===== src/rtl/move_sequencer_if.sv =====
// Producer/driver-side signal bundle for move_sequencer: queue push, run control and stepper bus.
// master = move-queue producer / pin consumer, slave = the sequencer itself.
interface move_sequencer_if;
   logic       i_push;
   logic [3:0] i_push_move;
   logic       i_start;
   logic       i_abort;
   logic       i_ls_ready;
   logic       o_full;
   logic       o_empty;
   logic [5:0] o_en;
   logic       o_step;
   logic       o_dir;
   logic       o_busy;
   logic [3:0] o_cur_move;
   logic [7:0] o_moves_done;
   logic       o_done;
   logic       o_err;

   modport master (
      output i_push, i_push_move, i_start, i_abort, i_ls_ready,
      input  o_full, o_empty, o_en, o_step, o_dir, o_busy, o_cur_move,
             o_moves_done, o_done, o_err
   );

   modport slave (
      input  i_push, i_push_move, i_start, i_abort, i_ls_ready,
      output o_full, o_empty, o_en, o_step, o_dir, o_busy, o_cur_move,
             o_moves_done, o_done, o_err
   );
endinterface


===== src/rtl/move_sequencer.sv =====
// Move FIFO plus sequencer that plays queued codes as quarter turns on the shared stepper bus.
// All outputs registered; pushes to a full FIFO are dropped, i_ls_ready gates each move start.
module move_sequencer_fifo #(
   parameter int DEPTH = 32,
   parameter int W     = 4
) (
   input  logic         i_clk_12m,
   input  logic         i_rst_n,
   input  logic         wr_vld_i,
   input  logic [W-1:0] wr_dat_i,
   input  logic         rd_i,
   input  logic         flush_i,
   output logic         full_o,
   output logic         empty_o,
   output logic [W-1:0] rd_dat_o
);
   localparam int AW = $clog2(DEPTH);
   localparam logic [AW-1:0] PTR_ONE  = AW'(1);
   localparam logic [AW:0]   CNT_ONE  = (AW+1)'(1);
   localparam logic [AW:0]   CNT_FULL = (AW+1)'(DEPTH);

   logic [W-1:0]  mem_q [DEPTH];
   logic [AW-1:0] wr_ptr_q, rd_ptr_q;
   logic [AW:0]   cnt_q, cnt_d;
   logic          full_q, empty_q;
   logic          wr_ok, rd_ok;

   // Full is checked against the registered flag, so a same-cycle pop never rescues a push.
   assign wr_ok    = wr_vld_i & ~full_q & ~flush_i;
   assign rd_ok    = rd_i & ~empty_q & ~flush_i;
   assign rd_dat_o = mem_q[rd_ptr_q];
   assign full_o   = full_q;
   assign empty_o  = empty_q;

   always_comb begin
      cnt_d = cnt_q;
      if (flush_i) begin
         cnt_d = '0;
      end else begin
         case ({wr_ok, rd_ok})
            2'b10:   cnt_d = cnt_q + CNT_ONE;
            2'b01:   cnt_d = cnt_q - CNT_ONE;
            default: cnt_d = cnt_q;
         endcase
      end
   end

   always_ff @(posedge i_clk_12m or negedge i_rst_n) begin
      if (!i_rst_n) begin
         wr_ptr_q <= '0;
         rd_ptr_q <= '0;
         cnt_q    <= '0;
         full_q   <= 1'b0;
         empty_q  <= 1'b1;
      end else begin
         if (flush_i) begin
            wr_ptr_q <= '0;
            rd_ptr_q <= '0;
         end else begin
            if (wr_ok) wr_ptr_q <= wr_ptr_q + PTR_ONE;
            if (rd_ok) rd_ptr_q <= rd_ptr_q + PTR_ONE;
         end
         cnt_q   <= cnt_d;
         full_q  <= (cnt_d == CNT_FULL);
         empty_q <= (cnt_d == '0);
      end
   end

   always_ff @(posedge i_clk_12m) begin
      if (wr_ok) mem_q[wr_ptr_q] <= wr_dat_i;
   end
endmodule

module move_sequencer #(
   parameter int DEPTH         = 32,
   parameter int STEPS_PER_QTR = 50,
   parameter int STEP_HALF     = 3000,
   parameter int SETTLE        = 12000,
   parameter int HOLD          = 12000
) (
   input  logic             i_clk_12m,
   input  logic             i_rst_n,
   move_sequencer_if.slave  bus
);
   localparam int TMAX = (SETTLE > HOLD) ? ((SETTLE > STEP_HALF) ? SETTLE : STEP_HALF)
                                         : ((HOLD > STEP_HALF) ? HOLD : STEP_HALF);
   localparam int TW = $clog2(TMAX + 1);
   localparam int SW = $clog2(STEPS_PER_QTR + 1);
   localparam logic [TW-1:0] T_ONE       = TW'(1);
   localparam logic [TW-1:0] SETTLE_LAST = TW'(SETTLE - 1);
   localparam logic [TW-1:0] HALF_LAST   = TW'(STEP_HALF - 1);
   localparam logic [TW-1:0] HOLD_LAST   = TW'(HOLD - 1);
   localparam logic [SW-1:0] S_ONE       = SW'(1);
   localparam logic [SW-1:0] STEPS_LAST  = SW'(STEPS_PER_QTR - 1);

   typedef enum logic [2:0] {
      S_IDLE, S_FETCH, S_WAIT_LS, S_SETUP, S_STEP_HI, S_STEP_LO, S_HOLD, S_DONE
   } state_t;

   state_t        state_q, state_d;
   logic [TW-1:0] timer_q, timer_d;
   logic [SW-1:0] step_cnt_q, step_cnt_d;
   logic [3:0]    cur_move_q, cur_move_d;
   logic [5:0]    en_q, en_d;
   logic          dir_q, dir_d;
   logic          step_q, step_d;
   logic          busy_q, busy_d;
   logic          done_q, done_d;
   logic          err_q, err_d;
   logic [7:0]    moves_done_q, moves_done_d;

   logic          fifo_full, fifo_empty, pop;
   logic [3:0]    head;
   logic          head_rsvd, phase_last, active_d;
   logic [3:0]    face_idx;

   move_sequencer_fifo #(.DEPTH(DEPTH), .W(4)) u_fifo (
      .i_clk_12m (i_clk_12m),
      .i_rst_n   (i_rst_n),
      .wr_vld_i  (bus.i_push),
      .wr_dat_i  (bus.i_push_move),
      .rd_i      (pop),
      .flush_i   (bus.i_abort),
      .full_o    (fifo_full),
      .empty_o   (fifo_empty),
      .rd_dat_o  (head)
   );

   assign head_rsvd = (head >= 4'd13);
   assign face_idx  = (cur_move_q <= 4'd6) ? (cur_move_q - 4'd1) : (cur_move_q - 4'd7);

   always_comb begin
      phase_last = 1'b0;
      case (state_q)
         S_SETUP:              phase_last = (timer_q == SETTLE_LAST);
         S_STEP_HI, S_STEP_LO: phase_last = (timer_q == HALF_LAST);
         S_HOLD:               phase_last = (timer_q == HOLD_LAST);
         default:              phase_last = 1'b0;
      endcase
   end

   always_ff @(posedge i_clk_12m or negedge i_rst_n) begin
      if (!i_rst_n) state_q <= S_IDLE;
      else          state_q <= state_d;
   end

   always_comb begin
      state_d = state_q;
      if (bus.i_abort) begin
         state_d = S_IDLE;
      end else begin
         case (state_q)
            S_IDLE:    if (bus.i_start) state_d = S_FETCH;
            S_FETCH: begin
               if (fifo_empty || head == 4'd0) state_d = S_DONE;
               else if (!head_rsvd)            state_d = S_WAIT_LS;
            end
            S_WAIT_LS: if (bus.i_ls_ready) state_d = S_SETUP;
            S_SETUP:   if (phase_last) state_d = S_STEP_HI;
            S_STEP_HI: if (phase_last) state_d = S_STEP_LO;
            S_STEP_LO: if (phase_last) state_d = (step_cnt_q == STEPS_LAST) ? S_HOLD : S_STEP_HI;
            S_HOLD:    if (phase_last) state_d = S_FETCH;
            S_DONE:    state_d = S_IDLE;
            default:   state_d = S_IDLE;
         endcase
      end
   end

   // Bus outputs follow the next state so they change on the same edge as the state.
   always_comb begin
      pop          = 1'b0;
      timer_d      = '0;
      step_cnt_d   = step_cnt_q;
      cur_move_d   = cur_move_q;
      dir_d        = dir_q;
      moves_done_d = moves_done_q;
      err_d        = 1'b0;
      active_d     = (state_d == S_SETUP) || (state_d == S_STEP_HI) ||
                     (state_d == S_STEP_LO) || (state_d == S_HOLD);
      en_d         = active_d ? (6'b000001 << face_idx) : 6'b000000;
      step_d       = (state_d == S_STEP_HI);
      busy_d       = (state_d != S_IDLE);
      done_d       = (state_d == S_DONE);

      if (state_d == state_q && active_d) timer_d = timer_q + T_ONE;

      if (bus.i_abort) begin
         cur_move_d = 4'd0;
      end else begin
         case (state_q)
            S_IDLE: if (bus.i_start) moves_done_d = 8'd0;
            S_FETCH: begin
               pop = ~fifo_empty;
               if (!fifo_empty && head_rsvd) err_d = 1'b1;
               if (!fifo_empty && head != 4'd0 && !head_rsvd) cur_move_d = head;
            end
            S_WAIT_LS: begin
               step_cnt_d = '0;
               // Direction only moves while every enable is still low.
               if (bus.i_ls_ready) dir_d = (cur_move_q <= 4'd6);
            end
            S_STEP_LO: if (phase_last) step_cnt_d = step_cnt_q + S_ONE;
            S_HOLD: begin
               if (phase_last) begin
                  cur_move_d = 4'd0;
                  if (moves_done_q != 8'd255) moves_done_d = moves_done_q + 8'd1;
               end
            end
            default: ;
         endcase
      end
   end

   always_ff @(posedge i_clk_12m or negedge i_rst_n) begin
      if (!i_rst_n) begin
         timer_q      <= '0;
         step_cnt_q   <= '0;
         cur_move_q   <= 4'd0;
         en_q         <= 6'd0;
         dir_q        <= 1'b0;
         step_q       <= 1'b0;
         busy_q       <= 1'b0;
         done_q       <= 1'b0;
         err_q        <= 1'b0;
         moves_done_q <= 8'd0;
      end else begin
         timer_q      <= timer_d;
         step_cnt_q   <= step_cnt_d;
         cur_move_q   <= cur_move_d;
         en_q         <= en_d;
         dir_q        <= dir_d;
         step_q       <= step_d;
         busy_q       <= busy_d;
         done_q       <= done_d;
         err_q        <= err_d;
         moves_done_q <= moves_done_d;
      end
   end

   assign bus.o_full       = fifo_full;
   assign bus.o_empty      = fifo_empty;
   assign bus.o_en         = en_q;
   assign bus.o_step       = step_q;
   assign bus.o_dir        = dir_q;
   assign bus.o_busy       = busy_q;
   assign bus.o_cur_move   = cur_move_q;
   assign bus.o_moves_done = moves_done_q;
   assign bus.o_done       = done_q;
   assign bus.o_err        = err_q;
endmodule


===== src/flat_wrapper.sv =====
// flat-port wrapper written by rule: the top's interface ports become plain ports
module move_sequencer_flat 
#(
   parameter int DEPTH         = 32,
   parameter int STEPS_PER_QTR = 50,
   parameter int STEP_HALF     = 3000,
   parameter int SETTLE        = 12000,
   parameter int HOLD          = 12000
)
  (i_clk_12m, i_rst_n, bus_i_push, bus_i_push_move, bus_i_start, bus_i_abort, bus_i_ls_ready, bus_o_full, bus_o_empty, bus_o_en, bus_o_step, bus_o_dir, bus_o_busy, bus_o_cur_move, bus_o_moves_done, bus_o_done, bus_o_err);
  move_sequencer_if bus_i ();
  input  logic i_clk_12m;
  input  logic i_rst_n;
  input wire logic [$bits(bus_i.i_push)-1:0] bus_i_push;
  input wire logic [$bits(bus_i.i_push_move)-1:0] bus_i_push_move;
  input wire logic [$bits(bus_i.i_start)-1:0] bus_i_start;
  input wire logic [$bits(bus_i.i_abort)-1:0] bus_i_abort;
  input wire logic [$bits(bus_i.i_ls_ready)-1:0] bus_i_ls_ready;
  output wire logic [$bits(bus_i.o_full)-1:0] bus_o_full;
  output wire logic [$bits(bus_i.o_empty)-1:0] bus_o_empty;
  output wire logic [$bits(bus_i.o_en)-1:0] bus_o_en;
  output wire logic [$bits(bus_i.o_step)-1:0] bus_o_step;
  output wire logic [$bits(bus_i.o_dir)-1:0] bus_o_dir;
  output wire logic [$bits(bus_i.o_busy)-1:0] bus_o_busy;
  output wire logic [$bits(bus_i.o_cur_move)-1:0] bus_o_cur_move;
  output wire logic [$bits(bus_i.o_moves_done)-1:0] bus_o_moves_done;
  output wire logic [$bits(bus_i.o_done)-1:0] bus_o_done;
  output wire logic [$bits(bus_i.o_err)-1:0] bus_o_err;
  assign bus_i.i_push = bus_i_push;
  assign bus_i.i_push_move = bus_i_push_move;
  assign bus_i.i_start = bus_i_start;
  assign bus_i.i_abort = bus_i_abort;
  assign bus_i.i_ls_ready = bus_i_ls_ready;
  assign bus_o_full = bus_i.o_full;
  assign bus_o_empty = bus_i.o_empty;
  assign bus_o_en = bus_i.o_en;
  assign bus_o_step = bus_i.o_step;
  assign bus_o_dir = bus_i.o_dir;
  assign bus_o_busy = bus_i.o_busy;
  assign bus_o_cur_move = bus_i.o_cur_move;
  assign bus_o_moves_done = bus_i.o_moves_done;
  assign bus_o_done = bus_i.o_done;
  assign bus_o_err = bus_i.o_err;
  move_sequencer #(.DEPTH(DEPTH), .STEPS_PER_QTR(STEPS_PER_QTR), .STEP_HALF(STEP_HALF), .SETTLE(SETTLE), .HOLD(HOLD)) u_core (.i_clk_12m(i_clk_12m), .i_rst_n(i_rst_n), .bus(bus_i));
endmodule

===== config.mk =====
export PLATFORM = ihp-sg13g2
export DESIGN_NAME = move_sequencer_flat
export DESIGN_NICKNAME = d
export VERILOG_FILES = /design/src/rtl/move_sequencer_if.sv /design/src/rtl/move_sequencer.sv /design/src/flat_wrapper.sv
export SDC_FILE = /design/constraint.sdc
export NUM_CORES = 1
export LEC_CHECK = 0
export ABC_CLOCK_PERIOD_IN_PS = 4400
export BUFFER_PORTS_ARGS = -buffer_cell sg13g2_buf_2
export CAP_MARGIN = 20
export CORE_MARGIN = 20
export CORE_UTILIZATION = 66
export DETAILED_ROUTE_END_ITERATION = 8
export PLACE_DENSITY = 0.91
export REMOVE_ABC_BUFFERS = 1
export SYNTH_ARGS = -nofsm -noshare
export SYNTH_HDL_FRONTEND = slang
export SYNTH_SLANG_ARGS = --single-unit

===== constraint.sdc =====
create_clock -name i_clk_12m -period 4.4 [get_ports i_clk_12m]
set_input_delay 0.88 -clock i_clk_12m [delete_from_list [all_inputs] [get_ports i_clk_12m]]
set_output_delay 0.88 -clock i_clk_12m [all_outputs]
set_load 0.01 [all_outputs]

==> results of run 1 <==
==> kinds of logic (layout without fill, tap and decap cells) <==
family,after synthesis,count (layout),share of synthesized area [%]
XOR/XNOR,33,33,2.64
AO/OA/AOI/OAI,72,72,3.84
buffers and inverters,104,159,5.48
other,1,128,0.0400
multiplexers,188,188,23.2
AND/OR/NAND/NOR,256,256,13.0
flip-flops,192,192,51.8
==> power by group <==
group / switching [µW] / internal [µW]
Clock: 524 / 1080
Sequential: 89.4 / 2560
Combinational: 352 / 307
==> synth_stat cells, types with 9 or more instances <==
cell / count / area share (%)
mux4_1: 40 / 8.4
mux2_1: 144 / 14
nand3_1: 25 / 1.2
nand2_1: 38 / 1.5
inv_1: 19 / 0.57
xnor2_1: 18 / 1.4
buf_4: 10 / 0.80
buf_2: 9 / 0.45
nor2_1: 67 / 2.7
nand2b_1: 23 / 1.1
nand4_1: 13 / 0.78
a21oi_1: 11 / 0.55
o21ai_1: 48 / 2.4
xor2_1: 15 / 1.2
or4_1: 14 / 1.1
dfrbpq_1: 192 / 52
buf_1: 60 / 2.4
and2_1: 11 / 0.55
nor2b_1: 18 / 0.90
nor3_1: 15 / 0.75
==> placed cells by master, fill, tap and decap left out, drive strengths merged <==
cell type and instances:
dfrbpq 192, mux2 148, buf 140, tiehi 128
nor2 68, o21ai 48, mux4 40, nand2 38
nand3 25, nand2b 24, inv 19, nor2b 19
xnor2 18, nor3 16, xor2 15, or4 14
nand4 13, a21oi 11, and2 11, and3 7
nor4 6, or2 5, nand3b 5, a21o 5
a22oi 5, a221oi 3, or3 3, and4 2
==> state kept, by name (all words and copies together) (netlist names), 3 cells and up <==
signal / count
u_core.u_fifo.rd_ptr_q: 5
u_core.bus.o_en: 6
u_core.state_q: 3
u_core.timer_q: 14
u_core.u_fifo.mem_q: 128
u_core.u_fifo.wr_ptr_q: 5
u_core.bus.o_moves_done: 8
u_core.step_cnt_q: 6
u_core.bus.o_cur_move: 4
u_core.u_fifo.cnt_q: 6
==> stage by stage <==
stage | instances | util (%) | total power, µW | setup slack, ns | hold slack [ns]
6_report | 1028 | 75.8 | 4910 | 1.35 | 0.296
5_1_grt | 1028 | 75.8 | 5040 | 1.23 | 0.322
4_1_cts | 1028 | 75.8 | 4900 | 1.42 | 0.297
3_5_place_dp | 979 | 70.3 | 3290 | 1.48 | 0.290
3_3_place_gp | 979 | 70.3 | 3270 | 1.62 | 0.284
2_1_floorplan | 888 | - | 3110 | 1.38 | 0.272
==> layer usage <==
metal	track usage, %	vias up
Metal1	-	3415
Metal2	26.4	3161
Metal3	15.1	282
Metal4	0.583	6
Metal5	0	-
==> worst max-delay path by stage <==
stage	end	slack [ns]
floorplan	u_core.timer_q[0]	1.38
global placement	u_core.timer_q[8]	1.62
detailed placement	u_core.timer_q[4]	1.48
CTS	u_core.timer_q[7]	1.42
global route	u_core.timer_q[7]	1.23
finish	u_core.timer_q[7]	1.35
==> area by class of cell <==
class / instances / area, µm²
Multi-Input combinational cell: 549 / 7750
Clock buffer: 49 / 1500
Inverter: 19 / 103
Tie cell: 128 / 929
Fill cell: 973 / 6500
Timing Repair Buffer: 91 / 722
Sequential cell: 192 / 9410
==> worst reg2reg max path, delay by kind of cell (launching register included) <==
kind	cells	stage delay, ns
buffers and inverters	3	1.07
multiplexers	3	0.69
AO/OA/AOI/OAI	3	0.59
AND/OR/NAND/NOR	2	0.29
flip-flops	1	0.28
==> summary.txt, run 1 <==
Outcome
  • Outcome: finished, violations left
  • Failing checks: fanout limit

Die
  • Die Y: 206 µm
  • Die X: 206 µm
  • Tapcell count: 0
  • # IOs: 35
  • Die area: around 0.042 mm²
  • Initial core utilization: 67.5%
  • Core ar.: ~0.027 mm²
  • Std-Cell Rows: 43

Timing
  • Fmax: ~330 MHz
  • Worst slew pin tran: 0.715 ns
  • Fin. max-slew vios: 0
  • Clock skew: approximately 0.011 ns
  • Final setup vio count: 0
  • Unrepaired setup endpoints after global routing: false
  • Final hold vios: 0
  • Setup TNS: 0 ns
  • Max-fanout violation count: 1
  • Tmin final: about 3.0 ns
  • Final period utilization: about 69%
  • Slew headroom: 71.5%

Clock tree
  • Clock Tree Root: buf_8
  • Worst skew pair latency: 0.38 ns
  • CTS clock-pin slew for the worst setup and hold paths: 0.03 ns
  • Htree depth: 5
  • CTS tree: built
  • Post-cts sizing count: 0
  • CTS sink cnt: 192
  • CTS Buf Count: between 40 and 50
  • Post-CTS Setup Bufs: 0
  • CTS hold repair buffers: 0
  • Clock Path Buffers: 3

Detailed routing
  • DR top layer: Metal5
  • WL Metal4: 1830 µm
  • Initial DRT Pass Iterations: 4
  • Vias/cell: 6.68
  • Wire length on Metal3: 13500 µm
  • Vias: approximately 6.9k
  • Post-DRT Antenna Nets: 0
  • Metal2 WL: 16900 µm
  • Iter 0 DRT Violations: 397
  • Drt drc: 0
  • Routed len/inst: 31.3 µm
  • WL final: 32200 µm

Min path
  • Worst Hold End: u_core.step_cnt_q[5]
  • Hold Crit Start: u_core.step_cnt_q[5]
  • Worst Hold Class: flip-flop to flip-flop
  • Cells on Worst Hold Path: 1

Worst setup path
  • FF-to-FF End: u_core.timer_q[7]
  • Worst path slowest cell: buf_1
  • Crit-path most repeated cell: buf_1
  • CP startpoint: u_core.u_fifo.rd_ptr_q[1]
  • CP Depth: 11
  • Worst EP required: approximately 4.6 ns
  • CP delay by family, top: buffers and inverters
  • R2R setup slack: 1.35 ns
  • Worst path bufs/invs: 3
  • Arrival time worst endpoint: 3.29 ns
  • Startpoint Class: flip-flop
  • R2R depth: 11
  • Crit-path cells: buf_1 -> buf_1 -> mux4_1 -> mux4_1 -> mux2_2 -> nor4_2 -> nand2b_2 -> o21ai_1 -> a22oi_1 -> buf_1 -> o21ai_1
  • Setup crit end kind: flip-flop
  • R2r startpoint: u_core.u_fifo.rd_ptr_q[1]
  • CP Max Fanout: 8
  • Worst setup path category: flip-flop to flip-flop
  • CP max stage delay: 0.42 ns

Cells and area
  • Number of diodes: 0
  • Synth-to-Final Area Change: 12.4%
  • Layout cell share with drive strength beyond 1: a little under a tenth
  • Nets: 1040
  • Post-route cell area: about 0.02 mm²

Synthesis
  • Synth Register Bits: 192
  • Cell variety after synth: 38
  • Seq/Total Area, Yosys: 51.8%
  • Post-Syn Instances: 846
  • Syn Area/Cell: 21.5 µm²
  • Ys flop type: dfrbpq_1
  • Mapped cell area: 0.0182 mm²
  • Ys Warns: 1

Global route
  • Total track usage: 10.2%
  • Initial antenna violation count: 0
  • Largest net degree at the start of global routing: 17
  • First-pass GRT wire length: about 49000 µm
  • Vias in the first global route: roughly 7k
  • Grt ovf: 0

Power and ir drop
  • Worst vdd ir: 2.70 mV
  • PwrDens: 240 mW/mm²
  • P_leak: 0.559 µW

Run
  • MaxCap Viol Count: 0

Place
  • Dpl hpwl: 22000 µm
  • Placement-stage cell area: between 0.015 and 0.02 mm²
  • PortBufs: 34
  • Placer Congestion: roughly 0.47
Power figures use the tool's default switching activity.
==> run 2, diff against run 1 <==
ABC_AREA = 1   (was unset)
ABC_CLOCK_PERIOD_IN_PS = 3200   (was 4400)
CORE_UTILIZATION = 61   (was 66)
PLACE_DENSITY = 0.85   (was 0.91)
clock period = 3.2 ns   (was 4.4 ns; I/O delays follow)
==> summary.txt, run 2 <==
Cells and area
  • Fill count: 1273 (+31%)
  • Most frequent cells in the layout: nand2_1 (283), dfrbpq_1 (192), o21ai_1 (163), tiehi (128), nand3_1 (94)
  • Commonest non-fill, non-tap cell in the layout: nand2_1
  • Synth-to-Final Area Change: 14.0%
  • Layout cell share with drive strength beyond 1: 9.68% (+0.54 points)
  • Register area: 0.00941 mm² (unchanged)
  • Max FFs per register: 128 (unchanged)
  • Largest register by flop count: u_core.u_fifo.mem_q
  • Number of diodes: 0 (unchanged)
  • Final instance count without filler cells: 1394 (+36%)
  • Nets: 1406 (+35%)
  • Multi-input logic area: 0.00721 mm² (-7.0%)

Global route
  • Largest net degree at the start of global routing: 17 (unchanged)
  • Vias in the first global route: 8147 (+19%)
  • Busiest grt layer: Metal2
  • Metal2 Usage GRT: 26.6% (+0.17 points)
  • First-pass GRT wire length: 53600 µm (+10%)
  • Total track usage: 10.2% (+0.060 points)
  • Metal3 Use GR: 15.0% (-0.095 points)
  • GR Util Metal4: 0.793% (+0.21 points)
  • Initial antenna violation count: 0 (unchanged)
  • Grt ovf: 0 (unchanged)

Worst setup path
  • CP Max Fanout: 8 (unchanged)
  • Worst EP required: 3.44 ns (-1.20 ns)
  • R2r startpoint: u_core.u_fifo.rd_ptr_q[0]
  • Startpoint Class: flip-flop
  • CP startpoint: u_core.u_fifo.rd_ptr_q[0]
  • Setup crit end kind: flip-flop
  • Worst setup path category: flip-flop to flip-flop
  • Arrival time worst endpoint: 2.88 ns (-0.41 ns)

Outcome
  • Failing checks: fanout limit
  • Outcome: finished, violations left

Synthesis
  • Synth area leader: dfrbpq_1
  • Cell variety after synth: 34 (-11%)
  • Synth Register Bits: 192 (unchanged)
  • Mapped cell area: 0.0179 mm² (-1.5%)
  • Post-synth top area share: 52.6% (+0.81 points)
  • Largest cells by area after synthesis: dfrbpq_1 (53%), nand2_1 (11%), o21ai_1 (8.3%)
  • Ys Warns: 1 (unchanged)
  • Syn Area/Cell: 15.3 µm² (-29%)
  • Post-synth top cells: nand2_1 (283), dfrbpq_1 (192), o21ai_1 (163), nand3_1 (94), inv_1 (83)
  • Post-Syn Instances: 1172 (+39%)
  • Seq/Total Area, Yosys: 52.6% (+0.81 points)
  • Most frequent cell after synthesis: nand2_1
  • Ys flop type: dfrbpq_1

Power and ir drop
  • Worst vdd ir: 5.78 mV (+110%)
  • PwrDens: 338 mW/mm² (+41%)
  • P_leak: 0.626 µW (+12%)

Die
  • # IOs: 35 (unchanged)
  • Die X: 211 µm (+2.6%)
  • Tapcell count: 0 (unchanged)
  • Die Y: 211 µm (+2.6%)
  • Core ar.: 0.0284 mm² (+5.6%)
  • Die area: 0.0446 mm² (+5.2%)
  • Std-Cell Rows: 44 (+2.3%)
  • Initial core utilization: 62.9% (-4.6 points)

Clock tree
  • CTS clock-pin slew for the worst setup and hold paths: 0.03 ns (about the same)
  • Clock Path Buffers: 3 (unchanged)
  • CTS Buf Count: 49 (unchanged)
  • Worst skew pair latency: 0.38 ns (about the same)
  • CTS tree: built
  • Post-cts sizing count: 0 (unchanged)
  • Htree depth: 5 (unchanged)
  • CTS sink cnt: 192 (unchanged)
  • Post-CTS Setup Bufs: 0 (unchanged)
  • Clock Tree Root: buf_8
  • CTS hold repair buffers: 0 (unchanged)

Min path
  • Worst Hold Class: flip-flop to flip-flop
  • Hold Crit Start: u_core.u_fifo.mem_q[4][0]

Run
  • MaxCap Viol Count: 0 (unchanged)

Timing
  • Fmax: 379 MHz (+16%)
  • Clock skew: 0.00813 ns (-0.00301 ns)
  • Unrepaired setup endpoints after global routing: false
  • Worst Slack Setup Final: 0.563 ns (-0.790 ns)
  • Tmin final: 2.64 ns (-0.410 ns)
  • Final hold slack: 0.286 ns (-0.00960 ns)
  • Final hold vios: 0 (unchanged)
  • Max-fanout violation count: 1 (unchanged)
  • Worst slew pin tran: 0.618 ns (-0.0963 ns)
  • Setup TNS: 0 ns (unchanged)
  • Fin. max-slew vios: 0 (unchanged)
  • Final period utilization: 82.4% (+13 points)
  • Final setup vio count: 0 (unchanged)
  • Slew headroom: 75.3% (+3.8 points)

Detailed routing
  • Post-DRT Antenna Nets: 0 (unchanged)
  • Routed len/inst: 24.5 µm (-22%)
  • Vias/cell: 6.11 (-8.5%)
  • Vias: 8519 (+24%)
  • Drt drc: 0 (unchanged)
  • Initial DRT Pass Iterations: 4 (unchanged)
  • WL final: 34200 µm (+6.2%)
  • Iter 0 DRT Violations: 593 (+49%)

Place
  • Dpl hpwl: 25500 µm (+16%)
  • Post-Place Cells: 1345 (+37%)
  • Pre-CTS WS: 0.628 ns (-0.850 ns)
  • PortBufs: 34 (unchanged)
  • Placer Congestion: 0.509 (+7.3%)
==> run 2: path summary, 6_finish.rpt <==
kind                                              end  slack [ns]  depth (start not counted)
min reg2reg                 u_core.u_fifo.mem_q[4][0]        0.29                          2
max reg2reg                         u_core.timer_q[1]        0.56                         21
min in group asynchronous  u_core.bus.o_moves_done[4]        0.48                          1
max                                 u_core.timer_q[1]        0.56                         21
min                         u_core.u_fifo.mem_q[4][0]        0.29                          2
max in group asynchronous   u_core.u_fifo.rd_ptr_q[1]        1.97                          4
==> run 2: cell families after synthesis <==
group | share of synthesized area, %
AO/OA/AOI/OAI | 11.9
other | 0.0406
AND/OR/NAND/NOR | 26.9
flip-flops | 52.6
XOR/XNOR | 1.46
buffers and inverters | 7.01
multiplexers | 0.101
==> run 2: area by class of cell <==
| class | instances | share of cell area, % |
|---|---|---|
| sequential | 192 | 46.2 |
| timing repair buffer | 97 | 3.78 |
| clock buffer | 49 | 7.38 |
| multi-input combinational | 835 | 35.4 |
| inverter | 93 | 2.73 |
| tie | 128 | 4.56 |
==> run 2: metal layers <==
layer   up-vias  routed length, µm
Metal3      346              14200
Metal1     4301                  -
Metal4        5               2350
Metal5        -                 52
Metal2     3867              17600
==> run 2: worst max-delay path: stages, from the launching register on <==
cell and delay (ns):
dfrbpq_1 0.29, buf_1 0.24, nand2_2 0.24, inv_8 0.06, buf_1 0.22, a21oi_1 0.11, nand3_1 0.08, nand2_1 0.10
nand3_1 0.07, nand2_2 0.07, nor2_2 0.08, nand2_2 0.07, nor2_1 0.06, nor2b_1 0.04, nand2_1 0.06, nand2_1 0.08
nand2_1 0.05, nand2_1 0.06, nor2_1 0.08, nand2_2 0.15, buf_1 0.20, nor2b_1 0.09
==> run 2: metrics by stage <==
step / power (µW) / area, µm² / utilization (%)
final: 6890 / 20400 / 71.7
after global routing: 7130 / 20400 / 71.7
after CTS: 6890 / 20400 / 71.7
after detailed placement: 4690 / 18900 / 66.4
after global placement: 4650 / 18900 / 66.4
after floorplan: 4340 / 18100 / -
==> run 2: power by group <==
part | internal, µW | switching, µW
registers | 3520 | 96.2
logic | 373 | 697
clock network | 1480 | 725
total | 5370 | 1520
